$ cat src/rtl/stage_ma.sv
// -----------------------------------------------------------------------------
// stage_ma_pkg + stage_ma
//
// Memory-access stage of the 5-stage RV32 pipeline. Takes the EX-MA pipeline
// register and runs loads/stores on a valid/ready data-memory port. While a
// transaction is outstanding, the stage holds the upstream pipeline. It aligns
// store data and byte enables to the addressed lanes, and extends load data.
// The result is registered into the MA-WB pipeline register.
//
// Ports:
//   clk, rst_ni          clock, asynchronous active-low reset
//   ex_ma_i              EX-MA pipeline register
//   stall_i              hazard-unit stall; holds ma_wb_reg_o
//   stall_o              MA busy, upstream must hold
//   dmem_req_valid_o     request valid  / dmem_req_ready_i  request accepted
//   dmem_addr_o          word-aligned address
//   dmem_we_o            1 = store
//   dmem_be_o            byte enables
//   dmem_wdata_o         lane-replicated store data
//   dmem_rvalid_i        load data valid / dmem_rdata_i  load data
//   misalign_o           one-cycle misaligned-access pulse
//   ma_wb_reg_o          MA-WB pipeline register
//
// Optional feature: define MA_MISALIGN_TRAP_EN to trap misaligned halfword and
// word accesses. A trapped access issues no request and pulses misalign_o, and
// it is retired with reg_wr_en cleared. Without the macro, misalign_o is tied
// to 0 and the unused low address bits are ignored.
// -----------------------------------------------------------------------------
package stage_ma_pkg;

    typedef struct packed {
        logic        valid;
        logic [31:0] pc_plus_four;
        logic [31:0] alu_result;
        logic [31:0] dmem_data;
        logic        dmem_rd_en;
        logic        dmem_wr_en;
        logic [1:0]  dmem_size;
        logic        dmem_sign;
        logic        reg_wr_en;
        logic [1:0]  reg_wr_sel;
        logic [4:0]  reg_wr_addr;
    } ex_ma_reg_t;

    typedef struct packed {
        logic        valid;
        logic [31:0] pc_plus_four;
        logic [31:0] alu_result;
        logic [31:0] load_data;
        logic        reg_wr_en;
        logic [1:0]  reg_wr_sel;
        logic [4:0]  reg_wr_addr;
    } ma_wb_reg_t;

endpackage

module stage_ma
    import stage_ma_pkg::*;
(
    input  logic        clk,
    input  logic        rst_ni,
    input  ex_ma_reg_t  ex_ma_i,
    input  logic        stall_i,
    output logic        stall_o,
    output logic        dmem_req_valid_o,
    input  logic        dmem_req_ready_i,
    output logic [31:0] dmem_addr_o,
    output logic        dmem_we_o,
    output logic [3:0]  dmem_be_o,
    output logic [31:0] dmem_wdata_o,
    input  logic        dmem_rvalid_i,
    input  logic [31:0] dmem_rdata_i,
    output logic        misalign_o,
    output ma_wb_reg_t  ma_wb_reg_o
);

    typedef enum logic [1:0] {
        S_IDLE,
        S_REQ,
        S_WAIT,
        S_DONE
    } state_e;

    state_e      state_q, state_d;
    ma_wb_reg_t  ma_wb_q, ma_wb_d;
    ma_wb_reg_t  buf_q, buf_d;      // completed result parked while stall_i holds
    logic [29:0] addr_q, addr_d;
    logic [1:0]  lo_q, lo_d;        // low address bits, for load lane select
    logic        we_q, we_d;
    logic [3:0]  be_q, be_d;
    logic [31:0] wdata_q, wdata_d;
    logic [1:0]  size_q, size_d;
    logic        sign_q, sign_d;

    logic        mem_op;
    logic        trap;
    logic        complete;
    ma_wb_reg_t  result;
    logic [3:0]  be_new;
    logic [31:0] wdata_new;

    // dmem_sign=0 sign-extends, dmem_sign=1 zero-extends.
    function automatic logic [31:0] load_extract(input logic [31:0] w,
                                                 input logic [1:0]  lo,
                                                 input logic [1:0]  size,
                                                 input logic        zext);
        logic [7:0]  b;
        logic [15:0] h;
        b = w[{lo, 3'b000} +: 8];
        h = lo[1] ? w[31:16] : w[15:0];
        case (size)
            2'b00:   return zext ? {24'b0, b} : {{24{b[7]}}, b};
            2'b01:   return zext ? {16'b0, h} : {{16{h[15]}}, h};
            default: return w;
        endcase
    endfunction

    always_comb begin
        mem_op = ex_ma_i.valid && (ex_ma_i.dmem_rd_en || ex_ma_i.dmem_wr_en);
`ifdef MA_MISALIGN_TRAP_EN
        trap = mem_op &&
               (((ex_ma_i.dmem_size == 2'b01) && ex_ma_i.alu_result[0]) ||
                (ex_ma_i.dmem_size[1] && (ex_ma_i.alu_result[1:0] != 2'b00)));
`else
        trap = 1'b0;
`endif
        misalign_o = (state_q == S_IDLE) && trap;
    end

    // Store lane placement for the instruction currently in EX-MA.
    always_comb begin
        case (ex_ma_i.dmem_size)
            2'b00: begin
                be_new    = 4'b0001 << ex_ma_i.alu_result[1:0];
                wdata_new = {4{ex_ma_i.dmem_data[7:0]}};
            end
            2'b01: begin
                be_new    = 4'b0011 << {ex_ma_i.alu_result[1], 1'b0};
                wdata_new = {2{ex_ma_i.dmem_data[15:0]}};
            end
            default: begin
                be_new    = 4'hF;
                wdata_new = ex_ma_i.dmem_data;
            end
        endcase
    end

    always_comb begin
        state_d  = state_q;
        ma_wb_d  = ma_wb_q;
        buf_d    = buf_q;
        addr_d   = addr_q;
        lo_d     = lo_q;
        we_d     = we_q;
        be_d     = be_q;
        wdata_d  = wdata_q;
        size_d   = size_q;
        sign_d   = sign_q;
        complete = 1'b0;

        // EX-MA is held by stall_o during a transaction, so its fields are
        // still valid when the transaction completes.
        result.valid        = ex_ma_i.valid;
        result.pc_plus_four = ex_ma_i.pc_plus_four;
        result.alu_result   = ex_ma_i.alu_result;
        result.load_data    = 32'b0;
        result.reg_wr_en    = ex_ma_i.reg_wr_en;
        result.reg_wr_sel   = ex_ma_i.reg_wr_sel;
        result.reg_wr_addr  = ex_ma_i.reg_wr_addr;

        case (state_q)
            S_IDLE: begin
                if (trap) begin
                    complete         = 1'b1;
                    result.reg_wr_en = 1'b0;
                end else if (mem_op) begin
                    addr_d  = ex_ma_i.alu_result[31:2];
                    lo_d    = ex_ma_i.alu_result[1:0];
                    we_d    = ex_ma_i.dmem_wr_en;
                    be_d    = be_new;
                    wdata_d = wdata_new;
                    size_d  = ex_ma_i.dmem_size;
                    sign_d  = ex_ma_i.dmem_sign;
                    state_d = S_REQ;
                end else if (!stall_i) begin
                    ma_wb_d = result;
                end
            end
            S_REQ: begin
                if (dmem_req_ready_i) begin
                    if (we_q) complete = 1'b1;
                    else      state_d  = S_WAIT;
                end
            end
            S_WAIT: begin
                if (dmem_rvalid_i) begin
                    complete         = 1'b1;
                    result.load_data = load_extract(dmem_rdata_i, lo_q, size_q, sign_q);
                end
            end
            S_DONE: begin
                if (!stall_i) begin
                    ma_wb_d = buf_q;
                    state_d = S_IDLE;
                end
            end
            default: state_d = S_IDLE;
        endcase

        if (complete) begin
            if (stall_i) begin
                buf_d   = result;
                state_d = S_DONE;
            end else begin
                ma_wb_d = result;
                state_d = S_IDLE;
            end
        end

        stall_o = mem_op && (state_q != S_DONE) && !complete;
    end

    always_ff @(posedge clk or negedge rst_ni) begin
        if (!rst_ni) begin
            state_q <= S_IDLE;
            ma_wb_q <= '0;
        end else begin
            state_q <= state_d;
            ma_wb_q <= ma_wb_d;
        end
    end

    // Request and result buffers only matter once loaded, so they have no reset.
    always_ff @(posedge clk) begin
        addr_q  <= addr_d;
        lo_q    <= lo_d;
        we_q    <= we_d;
        be_q    <= be_d;
        wdata_q <= wdata_d;
        size_q  <= size_d;
        sign_q  <= sign_d;
        buf_q   <= buf_d;
    end

    assign dmem_req_valid_o = (state_q == S_REQ);
    assign dmem_addr_o      = {addr_q, 2'b00};
    assign dmem_we_o        = we_q;
    assign dmem_be_o        = be_q;
    assign dmem_wdata_o     = wdata_q;
    assign ma_wb_reg_o      = ma_wb_q;

endmodule

$ cat config.mk
export PLATFORM = asap7
export DESIGN_NAME = stage_ma
export DESIGN_NICKNAME = d
export VERILOG_FILES = /design/src/rtl/stage_ma.sv
export SDC_FILE = /design/constraint.sdc
export NUM_CORES = 1
export LEC_CHECK = 0
export BUFFER_PORTS_ARGS = -buffer_cell BUFx3_ASAP7_75t_R
export CORE_ASPECT_RATIO = 1.25
export CORE_MARGIN = 2
export CORE_UTILIZATION = 40
export CORNER = TC
export DETAILED_ROUTE_END_ITERATION = 6
export GPL_TIMING_DRIVEN = 0
export HOLD_SLACK_MARGIN = 10.0
export REMOVE_ABC_BUFFERS = 1
export SETUP_SLACK_MARGIN = 5.0
export SKIP_CTS_REPAIR_TIMING = 1
export SYNTH_ARGS = -nofsm -noshare
export SYNTH_HDL_FRONTEND = slang
export SYNTH_SLANG_ARGS = --single-unit
$ cat constraint.sdc
# times in ps, capacitances in fF
create_clock -name clk -period 320 [get_ports clk]
set_clock_uncertainty 5 [all_clocks]
set_input_delay 16 -clock clk [delete_from_list [all_inputs] [get_ports clk]]
set_output_delay 16 -clock clk [all_outputs]
set_load 2 [all_outputs]
## Word-level counts from Yosys, hierarchy flattened

Cells that the tools add are included.
W data, S select, Z words.

| storage, ports and cells | value |
|---|---|
| bits in registers | 284 |
| input port bits | 147 |
| output and inout bits | 177 |
| word-level logic and storage cells | 72 |

| operators by class | value |
|---|---|
| eq/ne operators | 10 |
| shift-type cells | 3 |
| mux-type cells | 25 |
| reduce and logical (&&, ||, !) cells | 12 |

Operators with widths:

| cell | count |
|---|---|
| $mux W105 | 5 |
| $pmux W105 S2 | 1 |
| $mux W32 | 4 |
| $pmux W32 S2 | 2 |
| $shiftx A32 B6 Y8 | 1 |
| $mux W16 | 1 |
| $mux W2 | 6 |
| $pmux W4 S2 | 1 |
| $eq A2 B1 Y1 const B | 3 |
| $logic_not A2 Y1 | 3 |
| $ne A3 B3 Y1 const B | 2 |
| $pmux W2 S3 | 1 |
| $reduce_and A5 Y1 | 1 |
| $eq A2 B2 Y1 const B | 2 |
| $reduce_and A2 Y1 | 2 |
| $reduce_bool A4 Y1 | 1 |
| $shl A1 B2 Y4 const A | 1 |
| $shl A2 B2 Y4 const A | 1 |
| $logic_and A1 B1 Y1 | 3 |
| $mux W1 | 3 |
| $ne A3 B1 Y1 const B | 1 |
| $ne A3 B2 Y1 const B | 1 |
| $ne A2 B2 Y1 const B | 1 |
| $pmux W1 S2 | 1 |
| other kinds (2) | 2 |

## Logic depth before layout (Yosys ltp)

Gate-level depths: netlist (run 1).

| logic depth | value |
|---|---|
| depth after elaboration | 7 |
| gate-level depth with buffers | 9 |

## Worst setup path after synthesis (run 1)

No wires, ideal clock.

| path | value |
|---|---|
| path type | reg-to-reg |
| from | register state_q[0] |
| to | register ma_wb_q, in the netlist ma_wb_reg_o[101] |
| arrival time | 262.0 ps |
| slack | 33.8 ps |
| cell stages (with the launch flop) | 8 |
| path buffers | 2 |
| clock period less this slack | 286.2 ps |
| cells stage by stage | DFFASRHQNx1 -> BUFx6f -> INVx3 -> AND4x2 -> OA31x2 -> BUFx6f -> OA21x2 -> OA31x2 |

RTL lines:

| element | line | text |
|---|---|---|
| from (decl) | 84 | `state_e state_q, state_d;` |
| from (signal assigned) | 228 | `state_q <= state_d;` |
| to (signal assigned) | 229 | `ma_wb_q <= ma_wb_d;` |
| to (decl) | 85 | `ma_wb_reg_t ma_wb_q, ma_wb_d;` |

==> metrics.md, run 1 <==
| Metric | Value |
|---|---|
| Hold depth | `4` |
| Minimum setup slack after placement | `-267 ps` |
| Die width | `24.0 um` |
| Num rows | `91` |
| M4 Usage GRT | `just over 4%` |
| Vias in the first global route | `around 13,000` |
| Crit path from | `state_q[0]` |
| Worst EP arrival | `approximately 400 ps` |
| Pwr Total | `6.01 mW` |
| M4 routed WL | `688 um` |
| Wirelength per Cell | `roughly 2.5 um` |
| Worst path slowest cell | `DFFASRHQNx1` |
| Largest net degree at the start of global routing | `74` |
| I/O pin cnt | `between 300 and 400` |
| Drt drc | `0` |
| Final worst slack | `-10.2 ps` |
| FILL cells | `2,421` |
| Netlist cell types | `33` |
| First-pass GRT wire length | `about 8000 um` |
| Die area | `694 um2` |
| Crit-path max FO | `16` |
| Total CTS buffers | `17` |
| Gr usage total | `8.81%` |
| Design Area, Final | `between 200 and 300 um2` |
| Critical path class | `flop to flop` |
| R2r startpoint | `state_q[0]` |
| Unrepaired setup endpoints after global routing | `yes` |
| DR vias | `roughly 17,000` |
| Worst slew pin tran | `217 ps` |
| Post-Synthesis Cells | `1,420` |
| Min Tclk post-route | `~330 ps` |
| Hpwl dp | `around 3700 um` |
| Post-Syn Area per Cell | `between 0.1 and 0.15 um2` |
| Leak Pwr | `between 200 and 250 nW` |
| HP Class | `primary input to flop` |
| Outcome | `finished, violations left` |
| Sink Count | `284` |
| Register area share after synthesis | `between 40% and 50%` |
| FF/Latch Area | `a little over 90 um2` |
| Vias per cell | `slightly below 7` |
| Port bufs | `320` |
| HP Start | `ex_ma_i[30]` |
| Cell breakdown of the critical path | `BUFx6f -> BUFx6f -> INVx4 -> AND4x2 -> OA31x2 -> BUFx10 -> OA21x2 -> OA31x2` |
| Antenna diode count | `0` |
| H-tree levels | `1` |
| Ranking of synthesized cells by area | `DFFHQNx1, DFFASRHQNx1, AO21x1` |
| R2R Path End | `ma_wb_reg_o[95]` |
| Routed WL | `6200 um` |
| M2 global-route usage | `around 19%` |
| Final cell count without fillers | `2,450` |
| # setup viols final | `44` |
| Commonest register cell after synthesis | `DFFHQNx1` |
| Max VDD drop | `between 6 and 7 mV` |
| Hold Slack | `-38.9 ps` |
| Setup_tns | `-251 ps` |
| CTS Root Cell | `BUFx8` |
| R2R cell count | `8` |
| Core footprint | `488 um2` |
| Pre-Repair DR Iteration Count | `4` |
| Area share of the largest cell type after synthesis | `between 20% and 30%` |
| Final ANT Viol Nets | `0` |
| CTS tree | `built` |
| M2 wire length | `roughly 2200 um` |
| M3 global-route usage | `between 15 and 20%` |
| Initial DRC Count | `around 340` |
| Initial core utilization | `40.9%` |
| R2R Setup Slk | `-10 ps` |
| Post-Place Cell Area | `approximately 230 um2` |
| Peak Freq | `3.03 GHz` |
| Synthesized area | `about 200 um2` |
| Critical Path Source Type | `flop` |
| Routability cong. | `between 0.5 and 0.6` |
| Share of cells above drive strength 1 | `a little under half` |
| Global routing's busiest layer | `M2` |
| Worst Setup End Kind | `flop` |
| Final Hold Fails | `between 90 and 100` |
| Critical Path Max Stage Delay | `~62 ps` |
| Post-Place Cells | `just under 2,000` |
| Synth Warn # | `1` |
| Die Ht | `slightly below 30 um` |
| FF+latch count, synth | `284` |
| Area of the multi-input gates | `around 90 um2` |
| Area Growth Syn to Fin | `41.3%` |
| Insertion delay to the later sink of the worst-skew pair | `between 80 and 90 ps` |
| Util after Layout | `~58%` |
| Final worst-path cycle share | `103%` |
| Worst min-delay path endpoint | `dmem_wdata_o[17]` |
| PD cells | `between 20,000 and 25,000 nW/um2` |
| Nets | `roughly 2,400` |
| Routed wl M3 | `around 3000 um` |
| Clk slew on worst S/H paths | `19 ps` |
| Asr flop ratio synth | `a little under two fifths` |
| CP required | `385 ps` |
| Failing checks | `hold timing, setup timing` |
| Max Buffers Root-to-Sink | `3` |
| Relative slew slack | `between 30% and 40%` |
| Cell taking the most area after synthesis | `DFFHQNx1` |
| Max-Cap Viols | `0` |
| Final Max Slew Viols | `0` |
| Grt ovf | `0` |
==> layer usage <==
layer | vias to the layer above | part of all wire (%)
M5 | 2 | 5.5
M7 | - | 0
M1 | 6401 | -
M6 | 2 | 0
M3 | 1065 | 48
M4 | 242 | 11
M2 | 9316 | 36
==> where the power goes <==
part / leakage [nW] / total [mW] / switching [mW] / internal, mW
Sequential: 59.2 / 2.25 / 0.375 / 1.87
Clock: 10.7 / 0.829 / 0.397 / 0.432
Combinational: 173 / 2.93 / 1.38 / 1.55
Total: 243 / 6.01 / 2.15 / 3.86
==> synthesized netlist by cell type, types with 16 or more instances <==
cell           n
OAI22x1       62
NOR2x1       127
DFFHQNx1     177
INVx1        213
OA211x2       26
OA21x2        97
AO22x1        49
AND2x2        16
AO221x1       24
BUFx2         92
AND3x1        47
OA31x2        45
AO21x1       138
DFFASRHQNx1  107
NAND2x1       78
AOI21x1       26
AO32x1        32
==> registers in the layout, indices dropped and copies added (netlist names) <==
name and flops:
ma_wb_reg_o 105, dmem_we_o 1, sign_q 1, dmem_wdata_o 32, size_q 2, addr_q 30
dmem_be_o 4, state_q 2, buf_q 105, lo_q 2
==> final cells by class <==
class	instances	area share [%]
Timing Repair Buffer	819	25.9
Clock inverter	7	0.222
Sequential cell	284	32.7
Tie cell	110	1.71
Clock buffer	23	2.27
Inverter	217	3.42
Multi-Input combinational cell	808	31.9
Tap cell	182	1.88
==> layout by cell type (no fill, tap or decap), types with 13 or more instances in the layout <==
cell type    synthesis  routed
BUFx2               92     412
BUFx3                5     348
INVx1              213     211
DFFHQNx1           177     175
AO21x1             138     137
NOR2x1             127     122
DFFASRHQNx1        107     107
TIEHIx1              1     107
OA21x2              97      98
NAND2x1             78      76
OAI22x1             62      62
AO22x1              49      48
OA31x2              45      48
AND3x1              47      46
AO32x1              32      32
OA211x2             26      26
AOI21x1             26      26
AO221x1             24      24
BUFx16f              0      23
BUFx6f              11      21
AND2x2              16      15
BUFx10               0      14
AO22x2              11      13
==> critical path: cells and delay by family (launching register included) <==
kind	cells	cell delay, ps
AOI/OAI and AO/OA	3	103
buffers and inverters	4	93
DFF	1	62
and+or+nand+nor	1	40
==> cells by family (layout without fill, tap and decap cells) <==
family,count (synthesis),count (layout),synth area share [%]
compound gates,512,518,31.3
buf+inv,334,1066,9.71
flops,284,284,46.2
other cells,2,110,0.0439
simple gates,288,290,12.7
==> how the worst max path moves through the flow <==
stage	end	slack (ps)	depth (start not counted)
finish	ma_wb_reg_o[95]	-10	8
global route	ma_wb_reg_o[87]	-17	8
CTS	ma_wb_reg_o[1]	-265	5
detailed placement	ma_wb_reg_o[5]	-267	5
global placement	buf_q[74]	-445	5
floorplan	state_q[1]	-303	5
(Power assumes the default switching activity.)
==> run 2: changes to the inputs <==
--- a/config.mk
+++ b/config.mk
@@ -15,7 +15,6 @@
 export HOLD_SLACK_MARGIN = 10.0
 export REMOVE_ABC_BUFFERS = 1
 export SETUP_SLACK_MARGIN = 5.0
-export SKIP_CTS_REPAIR_TIMING = 1
 export SYNTH_ARGS = -nofsm -noshare
 export SYNTH_HDL_FRONTEND = slang
 export SYNTH_SLANG_ARGS = --single-unit
==> metrics.md, run 2 (synthesis results as in run 1) <==
| Metric | Value |
|---|---|
| Crit-path max FO | `24 (+8)` |
| M2 wire length | `2300 um (+4.4%)` |
| M4 routed WL | `753 um (+9.4%)` |
| R2R Setup Slk | `5 ps (+16 ps)` |
| Initial DRC Count | `461 (+35%)` |
| Final Hold Fails | `0 (-100%)` |
| Share of cells above drive strength 1 | `51.6% (+4.2 points)` |
| Util after Layout | `60.9% (+3.2 points)` |
| Critical Path Max Stage Delay | `79 ps (+18 ps)` |
| Core footprint | `488 um2 (unchanged)` |
| Wirelength per Cell | `2.47 um (-2.2%)` |
| Commonest non-fill, non-tap cell in the layout | `BUFx2` |
| Hpwl dp | `3740 um (unchanged)` |
| Routed WL | `6580 um (+6.1%)` |
| CTS Root Cell | `BUFx8` |
| Initial core utilization | `40.9% (unchanged)` |
| Worst setup path end | `buf_q[21]` |
| Worst Setup End Kind | `flop` |
| Cell breakdown of the critical path | `BUFx6f -> BUFx3 -> OR4x1 -> AO21x1 -> AO32x1` |
| I/O pin cnt | `324 (unchanged)` |
| Critical Path Source Type | `flop` |
| Sink Count | `284 (unchanged)` |
| Outcome | `finished, final reports clean` |
| Die width | `24.0 um (unchanged)` |
| PD cells | `20,700 nW/um2 (-3.0%)` |
| HP Class | `primary input to flop` |
| Final worst-path cycle share | `98.3% (-4.9 points)` |
| Max-Cap Viols | `0 (unchanged)` |
| Worst slew pin tran | `219 ps (+1.65 ps)` |
| DR vias | `18,400 (+8.3%)` |
| Final worst slack | `5.33 ps (+15.6 ps)` |
| Post-Place Cells | `1,943 (unchanged)` |
| Critical path class | `flop to flop` |
| Final cell count without fillers | `2,659 (+8.5%)` |
| Vias in the first global route | `15,700 (+18%)` |
| Worst EP arrival | `388 ps (-7 ps)` |
| Setup_tns | `0 ps (+251 ps)` |
| Unrepaired setup endpoints after global routing | `yes` |
| First-pass GRT wire length | `9040 um (+15%)` |
| Num rows | `91 (unchanged)` |
| Grt ovf | `0 (unchanged)` |
| Max Buffers Root-to-Sink | `3 (unchanged)` |
| Minimum setup slack after placement | `-267 ps (unchanged)` |
| Total CTS buffers | `17 (unchanged)` |
| CTS tree | `built` |
| Leak Pwr | `257 nW (+5.7%)` |
| H-tree levels | `1 (unchanged)` |
| Die Ht | `29.0 um (unchanged)` |
| Nets | `2,613 (+8.7%)` |
| Final Max Slew Viols | `0 (unchanged)` |
| Routability cong. | `0.558 (unchanged)` |
| Post-Place Cell Area | `235 um2 (unchanged)` |
| # setup viols final | `0 (-100%)` |
| Min Tclk post-route | `315 ps (-15.6 ps)` |
| R2R Path End | `buf_q[21]` |
| Antenna diode count | `0 (unchanged)` |
| Area Growth Syn to Fin | `49.1%` |
| Worst path slowest cell | `AO21x1` |
| Hold Slack | `13.7 ps (+52.6 ps)` |
| Crit path from | `state_q[0]` |
| Gr usage total | `10.1% (+1.3 points)` |
| Most frequent cells in the layout | `BUFx2, BUFx3, INVx1` |
| R2R cell count | `5 (-3)` |
| Vias per cell | `6.93 (-0.24%)` |
| Final ANT Viol Nets | `0 (unchanged)` |
| Insertion delay to the later sink of the worst-skew pair | `89 ps (about the same)` |
| Design Area, Final | `297 um2 (+5.5%)` |
| Pre-Repair DR Iteration Count | `4 (unchanged)` |
| Pwr Total | `6.15 mW (+2.4%)` |
| CP required | `394 ps (+9 ps)` |
| Largest net degree at the start of global routing | `49 (-34%)` |
| Max VDD drop | `7.20 mV (+11%)` |
| Routed wl M3 | `3210 um (+8.2%)` |
| R2r startpoint | `state_q[0]` |
| Hold depth | `6 (+2)` |
| Drt drc | `0 (unchanged)` |
| Port bufs | `320 (unchanged)` |
| Peak Freq | `3.18 GHz (+4.9%)` |
| Clk slew on worst S/H paths | `18 ps (about the same)` |
| Relative slew slack | `31.6% (-0.52 points)` |
| Die area | `694 um2 (unchanged)` |
==> run 2: power by group <==
part / internal [mW] / switching [mW] / leakage, nW
combinational: 1.64 / 1.44 / 187
sequential: 1.87 / 0.374 / 59.2
clock: 0.432 / 0.399 / 10.7
total: 3.94 / 2.21 / 257
==> run 2: how the worst min path moves through the flow <==
stage | start | to | slack (ps)
floorplan | rst_ni | ma_wb_reg_o[0] | -10
global placement | ex_ma_i[8] | sign_q | 35
detailed placement | rst_ni | ma_wb_reg_o[11] | 22
CTS | ex_ma_i[42] | dmem_wdata_o[29] | -43
global route | dmem_rdata_i[3] | ma_wb_reg_o[11] | 11
finish | dmem_rdata_i[3] | ma_wb_reg_o[11] | 14
==> run 2: area by class of cell <==
type | instances | area (um2)
repair buffers | 1020 | 87.3
tie cells | 110 | 4.81
multi-input cells | 816 | 91.1
clock buffers | 23 | 6.39
fillers | 2390 | 191
clock inverters | 7 | 0.627
well taps | 182 | 5.31
inverters | 217 | 9.62
flip-flops and latches | 284 | 92.2
==> run 2: timing repair <==
action	in CTS	in global routing
pin swaps	6	8
hold buffers	405	204
gates resized for setup	12	31
hold endpoints to repair	391	119
setup buffers	30	21
endpoints found under the setup margin	275	132
cloned	11	15
==> run 2: worst max-delay path: cells and delay by family (launching register included) <==
family,cells,cell delay (ps)
buffers and inverters,2,45
flip-flops,1,60
AO/OA/AOI/OAI,2,137
AND/OR/NAND/NOR,1,49
==> run 2: metal layers <==
layer  GRT usage, %  vias up  share of wire (%)
M1                -     6841                  -
M2             21.7    10100                 35
M3             20.2     1245                 49
M4             4.04      233                 11
M5             3.36        2                4.8
M6                0        0                  0
M7                0        -                  0
==> run 3: changes to the inputs <==
--- a/config.mk
+++ b/config.mk
@@ -5,6 +5,8 @@
 export SDC_FILE = /design/constraint.sdc
 export NUM_CORES = 1
 export LEC_CHECK = 0
+export ABC_AREA = 1
+export ABC_CLOCK_PERIOD_IN_PS = 320
 export BUFFER_PORTS_ARGS = -buffer_cell BUFx3_ASAP7_75t_R
 export CORE_ASPECT_RATIO = 1.25
 export CORE_MARGIN = 2
==> metrics.md, run 3 <==
| Metric | Value |
|---|---|
| Outcome | `finished, final reports clean` |
| H-tree levels | `1 (unchanged)` |
| Post-Synthesis Cells | `1,758 (+24%)` |
| Critical Path Max Stage Delay | `63 ps (-16 ps)` |
| Worst slew pin tran | `157 ps (-61.5 ps)` |
| Commonest register cell after synthesis | `DFFHQNx1` |
| Routed wl M3 | `3790 um (+18%)` |
| Pre-Repair DR Iteration Count | `4 (unchanged)` |
| Sink Count | `284 (unchanged)` |
| Port bufs | `320 (unchanged)` |
| Clk slew on worst S/H paths | `18 ps (about the same)` |
| Gr usage total | `10.3% (+0.25 points)` |
| I/O pin cnt | `324 (unchanged)` |
| Asr flop ratio synth | `37.7% (unchanged)` |
| Initial DRC Count | `301 (-35%)` |
| Nets | `3,034 (+16%)` |
| Drt drc | `0 (unchanged)` |
| Total CTS buffers | `18 (+1)` |
| Crit-path max FO | `8 (-67%)` |
| Num rows | `97 (+6.6%)` |
| Hpwl dp | `4400 um (+18%)` |
| Largest net degree at the start of global routing | `52 (+6.1%)` |
| Min Tclk post-route | `319 ps (+4.65 ps)` |
| Final Hold Fails | `0 (unchanged)` |
| Post-Syn Area per Cell | `0.129 um2 (-8.3%)` |
| Wirelength per Cell | `2.34 um (-5.3%)` |
| Die Ht | `30.6 um (+5.7%)` |
| Synthesized area | `227 um2 (+14%)` |
| Worst EP arrival | `381 ps (-8 ps)` |
| Critical Path Source Type | `flop` |
| Crit-path leading delay family | `buffers and inverters` |
| Final cell count without fillers | `3,093 (+16%)` |
| Insertion delay to the later sink of the worst-skew pair | `92 ps (+3 ps)` |
| Antenna diode count | `0 (unchanged)` |
| Leak Pwr | `324 nW (+26%)` |
| Vias per cell | `6.55 (-5.5%)` |
| Top Metal Used | `M5` |
| Initial core utilization | `40.8% (-0.089 points)` |
| Routed WL | `7250 um (+10%)` |
| Vias in the first global route | `18,600 (+19%)` |
| Ranking of synthesized cells by area | `DFFHQNx1, DFFASRHQNx1, NOR2x1` |
| DR vias | `20,300 (+9.9%)` |
| Most frequent cells in the layout | `BUFx2, BUFx3, NOR2x1` |
| M2 wire length | `2470 um (+7.3%)` |
| Cell breakdown of the critical path | `BUFx3 -> INVx4 -> NOR2x2 -> AND3x4 -> NOR2x2 -> BUFx3 -> BUFx6f -> BUFx12f -> BUFx16f -> BUFx12f -> NOR2x1 -> AOI21x1` |
| Peak Freq | `3.13 GHz (-1.5%)` |
| CTS Root Cell | `BUFx8` |
| Final ANT Viol Nets | `0 (unchanged)` |
| Worst Setup End Kind | `flop` |
| Final Max Slew Viols | `0 (unchanged)` |
| Top cells by count, synth | `NOR2x1, INVx1, AO21x1, DFFHQNx1, OAI21x1` |
| Max Buffers Root-to-Sink | `3 (unchanged)` |
| Max-Cap Viols | `0 (unchanged)` |
| Share of cells above drive strength 1 | `46.3% (-5.3 points)` |
| Grt ovf | `0 (unchanged)` |
| Final worst-path cycle share | `99.8% (+1.5 points)` |
| FF+latch count, synth | `284 (unchanged)` |
| Critical path class | `flop to flop` |
| # setup viols final | `0 (unchanged)` |
| M4 routed WL | `750 um (-0.40%)` |
| Routability cong. | `0.547 (-2.0%)` |
| Netlist cell types | `29 (-12%)` |
| Setup_tns | `0 ps (unchanged)` |
| HP Class | `primary input to flop` |
| Util after Layout | `62.4% (+1.5 points)` |
| Area share of the largest cell type after synthesis | `22.8% (-3.1 points)` |
| Worst path slowest cell | `DFFASRHQNx1` |
| Cell taking the most area after synthesis | `DFFHQNx1` |
| Area Growth Syn to Fin | `53.1%` |
| Unrepaired setup endpoints after global routing | `yes` |
| Most frequent cell after synthesis | `NOR2x1` |
| Max VDD drop | `11.8 mV (+64%)` |
| CTS tree | `built` |
| Core footprint | `556 um2 (+14%)` |
| First-pass GRT wire length | `10,400 um (+15%)` |
| Register area share after synthesis | `40.7% (-5.5 points)` |
| CP required | `381 ps (-12 ps)` |
| Die width | `25.3 um (+5.5%)` |
| Post-Place Cell Area | `267 um2 (+14%)` |
| FILL cells | `2,696 (+13%)` |
| Commonest non-fill, non-tap cell in the layout | `BUFx2` |
| PD cells | `20,800 nW/um2 (+0.53%)` |
| Relative slew slack | `50.9% (+19 points)` |
| Die area | `774 um2 (+11%)` |
| Design Area, Final | `347 um2 (+17%)` |
| Post-Place Cells | `2,305 (+19%)` |
| Buf/Inv on CP | `7 (+5)` |
| Synth Warn # | `1 (unchanged)` |
## run 3: cell count changes in the layout (fill, tap and decap cells not counted), moves of 38 or more
cell      change
NOR2x2       +65
AOI221x1     +45
AND3x1       -40
NOR2x1      +152
AO22x1       -43
OAI22x1      -62
OAI21x1     +126
BUFx12f      +38
AO21x1       +81
OA31x2       -53
AOI21x1      +98
OA21x2       -42
## run 3: power breakdown
| group | internal [mW] | total, mW | switching (mW) |
|---|---|---|---|
| Combinational | 1.98 | 3.94 | 1.96 |
| Sequential | 1.94 | 2.32 | 0.378 |
| Clock | 0.527 | 0.956 | 0.428 |
## run 3: cells by family (layout without fill, tap and decap cells)
| family | after synthesis | in the layout | synth area share, % |
|---|---|---|---|
| AOI/OAI and AO/OA | 620 | 621 | 31.0 |
| buffers and inverters | 370 | 1399 | 9.56 |
| DFF | 284 | 284 | 40.7 |
| other | 2 | 110 | 0.0386 |
| and+or+nand+nor | 482 | 485 | 18.7 |
## run 3: per-stage QoR
| step | total power, mW | worst slack [ps] | hold slack [ps] |
|---|---|---|---|
| after detailed placement | 5.57 | -232 | 25.6 |
| after global routing | 7.47 | -12.0 | 9.74 |
| after global placement | 5.50 | -1544 | 29.4 |
| after CTS | 6.96 | -4.03 | -37.7 |
| after floorplan | 4.63 | -971 | -10.2 |
| final | 7.22 | 0.678 | 11.2 |
## run 3: area by class of cell
type	instances	area, um2	area share, %
multi-input cells	1106	118	34.0
repair buffers	1117	105	30.4
flip-flops and latches	284	92.2	26.6
inverters	246	11.8	3.40
clock buffers	25	7.61	2.19
well taps	194	5.66	1.63
tie cells	110	4.81	1.39
clock inverters	7	1.05	0.303
repair inverters	4	0.437	0.126
## run 3: path summary, 6_finish.rpt
path / start / cells past startpoint / slack (ps) / to
setup / recovery: state_q[1] / 12 / 0.7 / ma_wb_reg_o[100]
hold / removal: ex_ma_i[27] / 7 / 11 / dmem_wdata_o[14]
setup reg to reg: state_q[1] / 12 / 0.7 / ma_wb_reg_o[100]
hold reg to reg: dmem_be_o[3] / 2 / 61 / dmem_be_o[3]
max in group asynchronous: rst_ni / 8 / 133 / ma_wb_reg_o[95]
min in group asynchronous: rst_ni / 6 / 19 / ma_wb_reg_o[73]
## run 3: repair_timing
| item | in CTS | in global routing |
|---|---|---|
| gates resized for setup | 111 | 135 |
| gates cloned | 30 | 18 |
| endpoints found under the setup margin | 246 | 219 |
| endpoints found under the hold margin | 340 | 96 |
| setup buffers | 63 | 42 |
| pin swaps | 12 | 19 |
| hold buffers | 486 | 132 |
## run 3: per-layer routing
metal,up-vias,GRT usage [%]
M7,-,0
M4,194,4.02
M6,0,0
M1,7840,-
M2,11100,21.1
M3,1115,22.7
M5,0,2.32
## run 3: tightest hold or removal path: stages
cell and delay, ps:
BUFx2 15, BUFx3 16, BUFx2 18, INVx1 8, NOR2x1 9, OA21x2 23, AO21x1 17
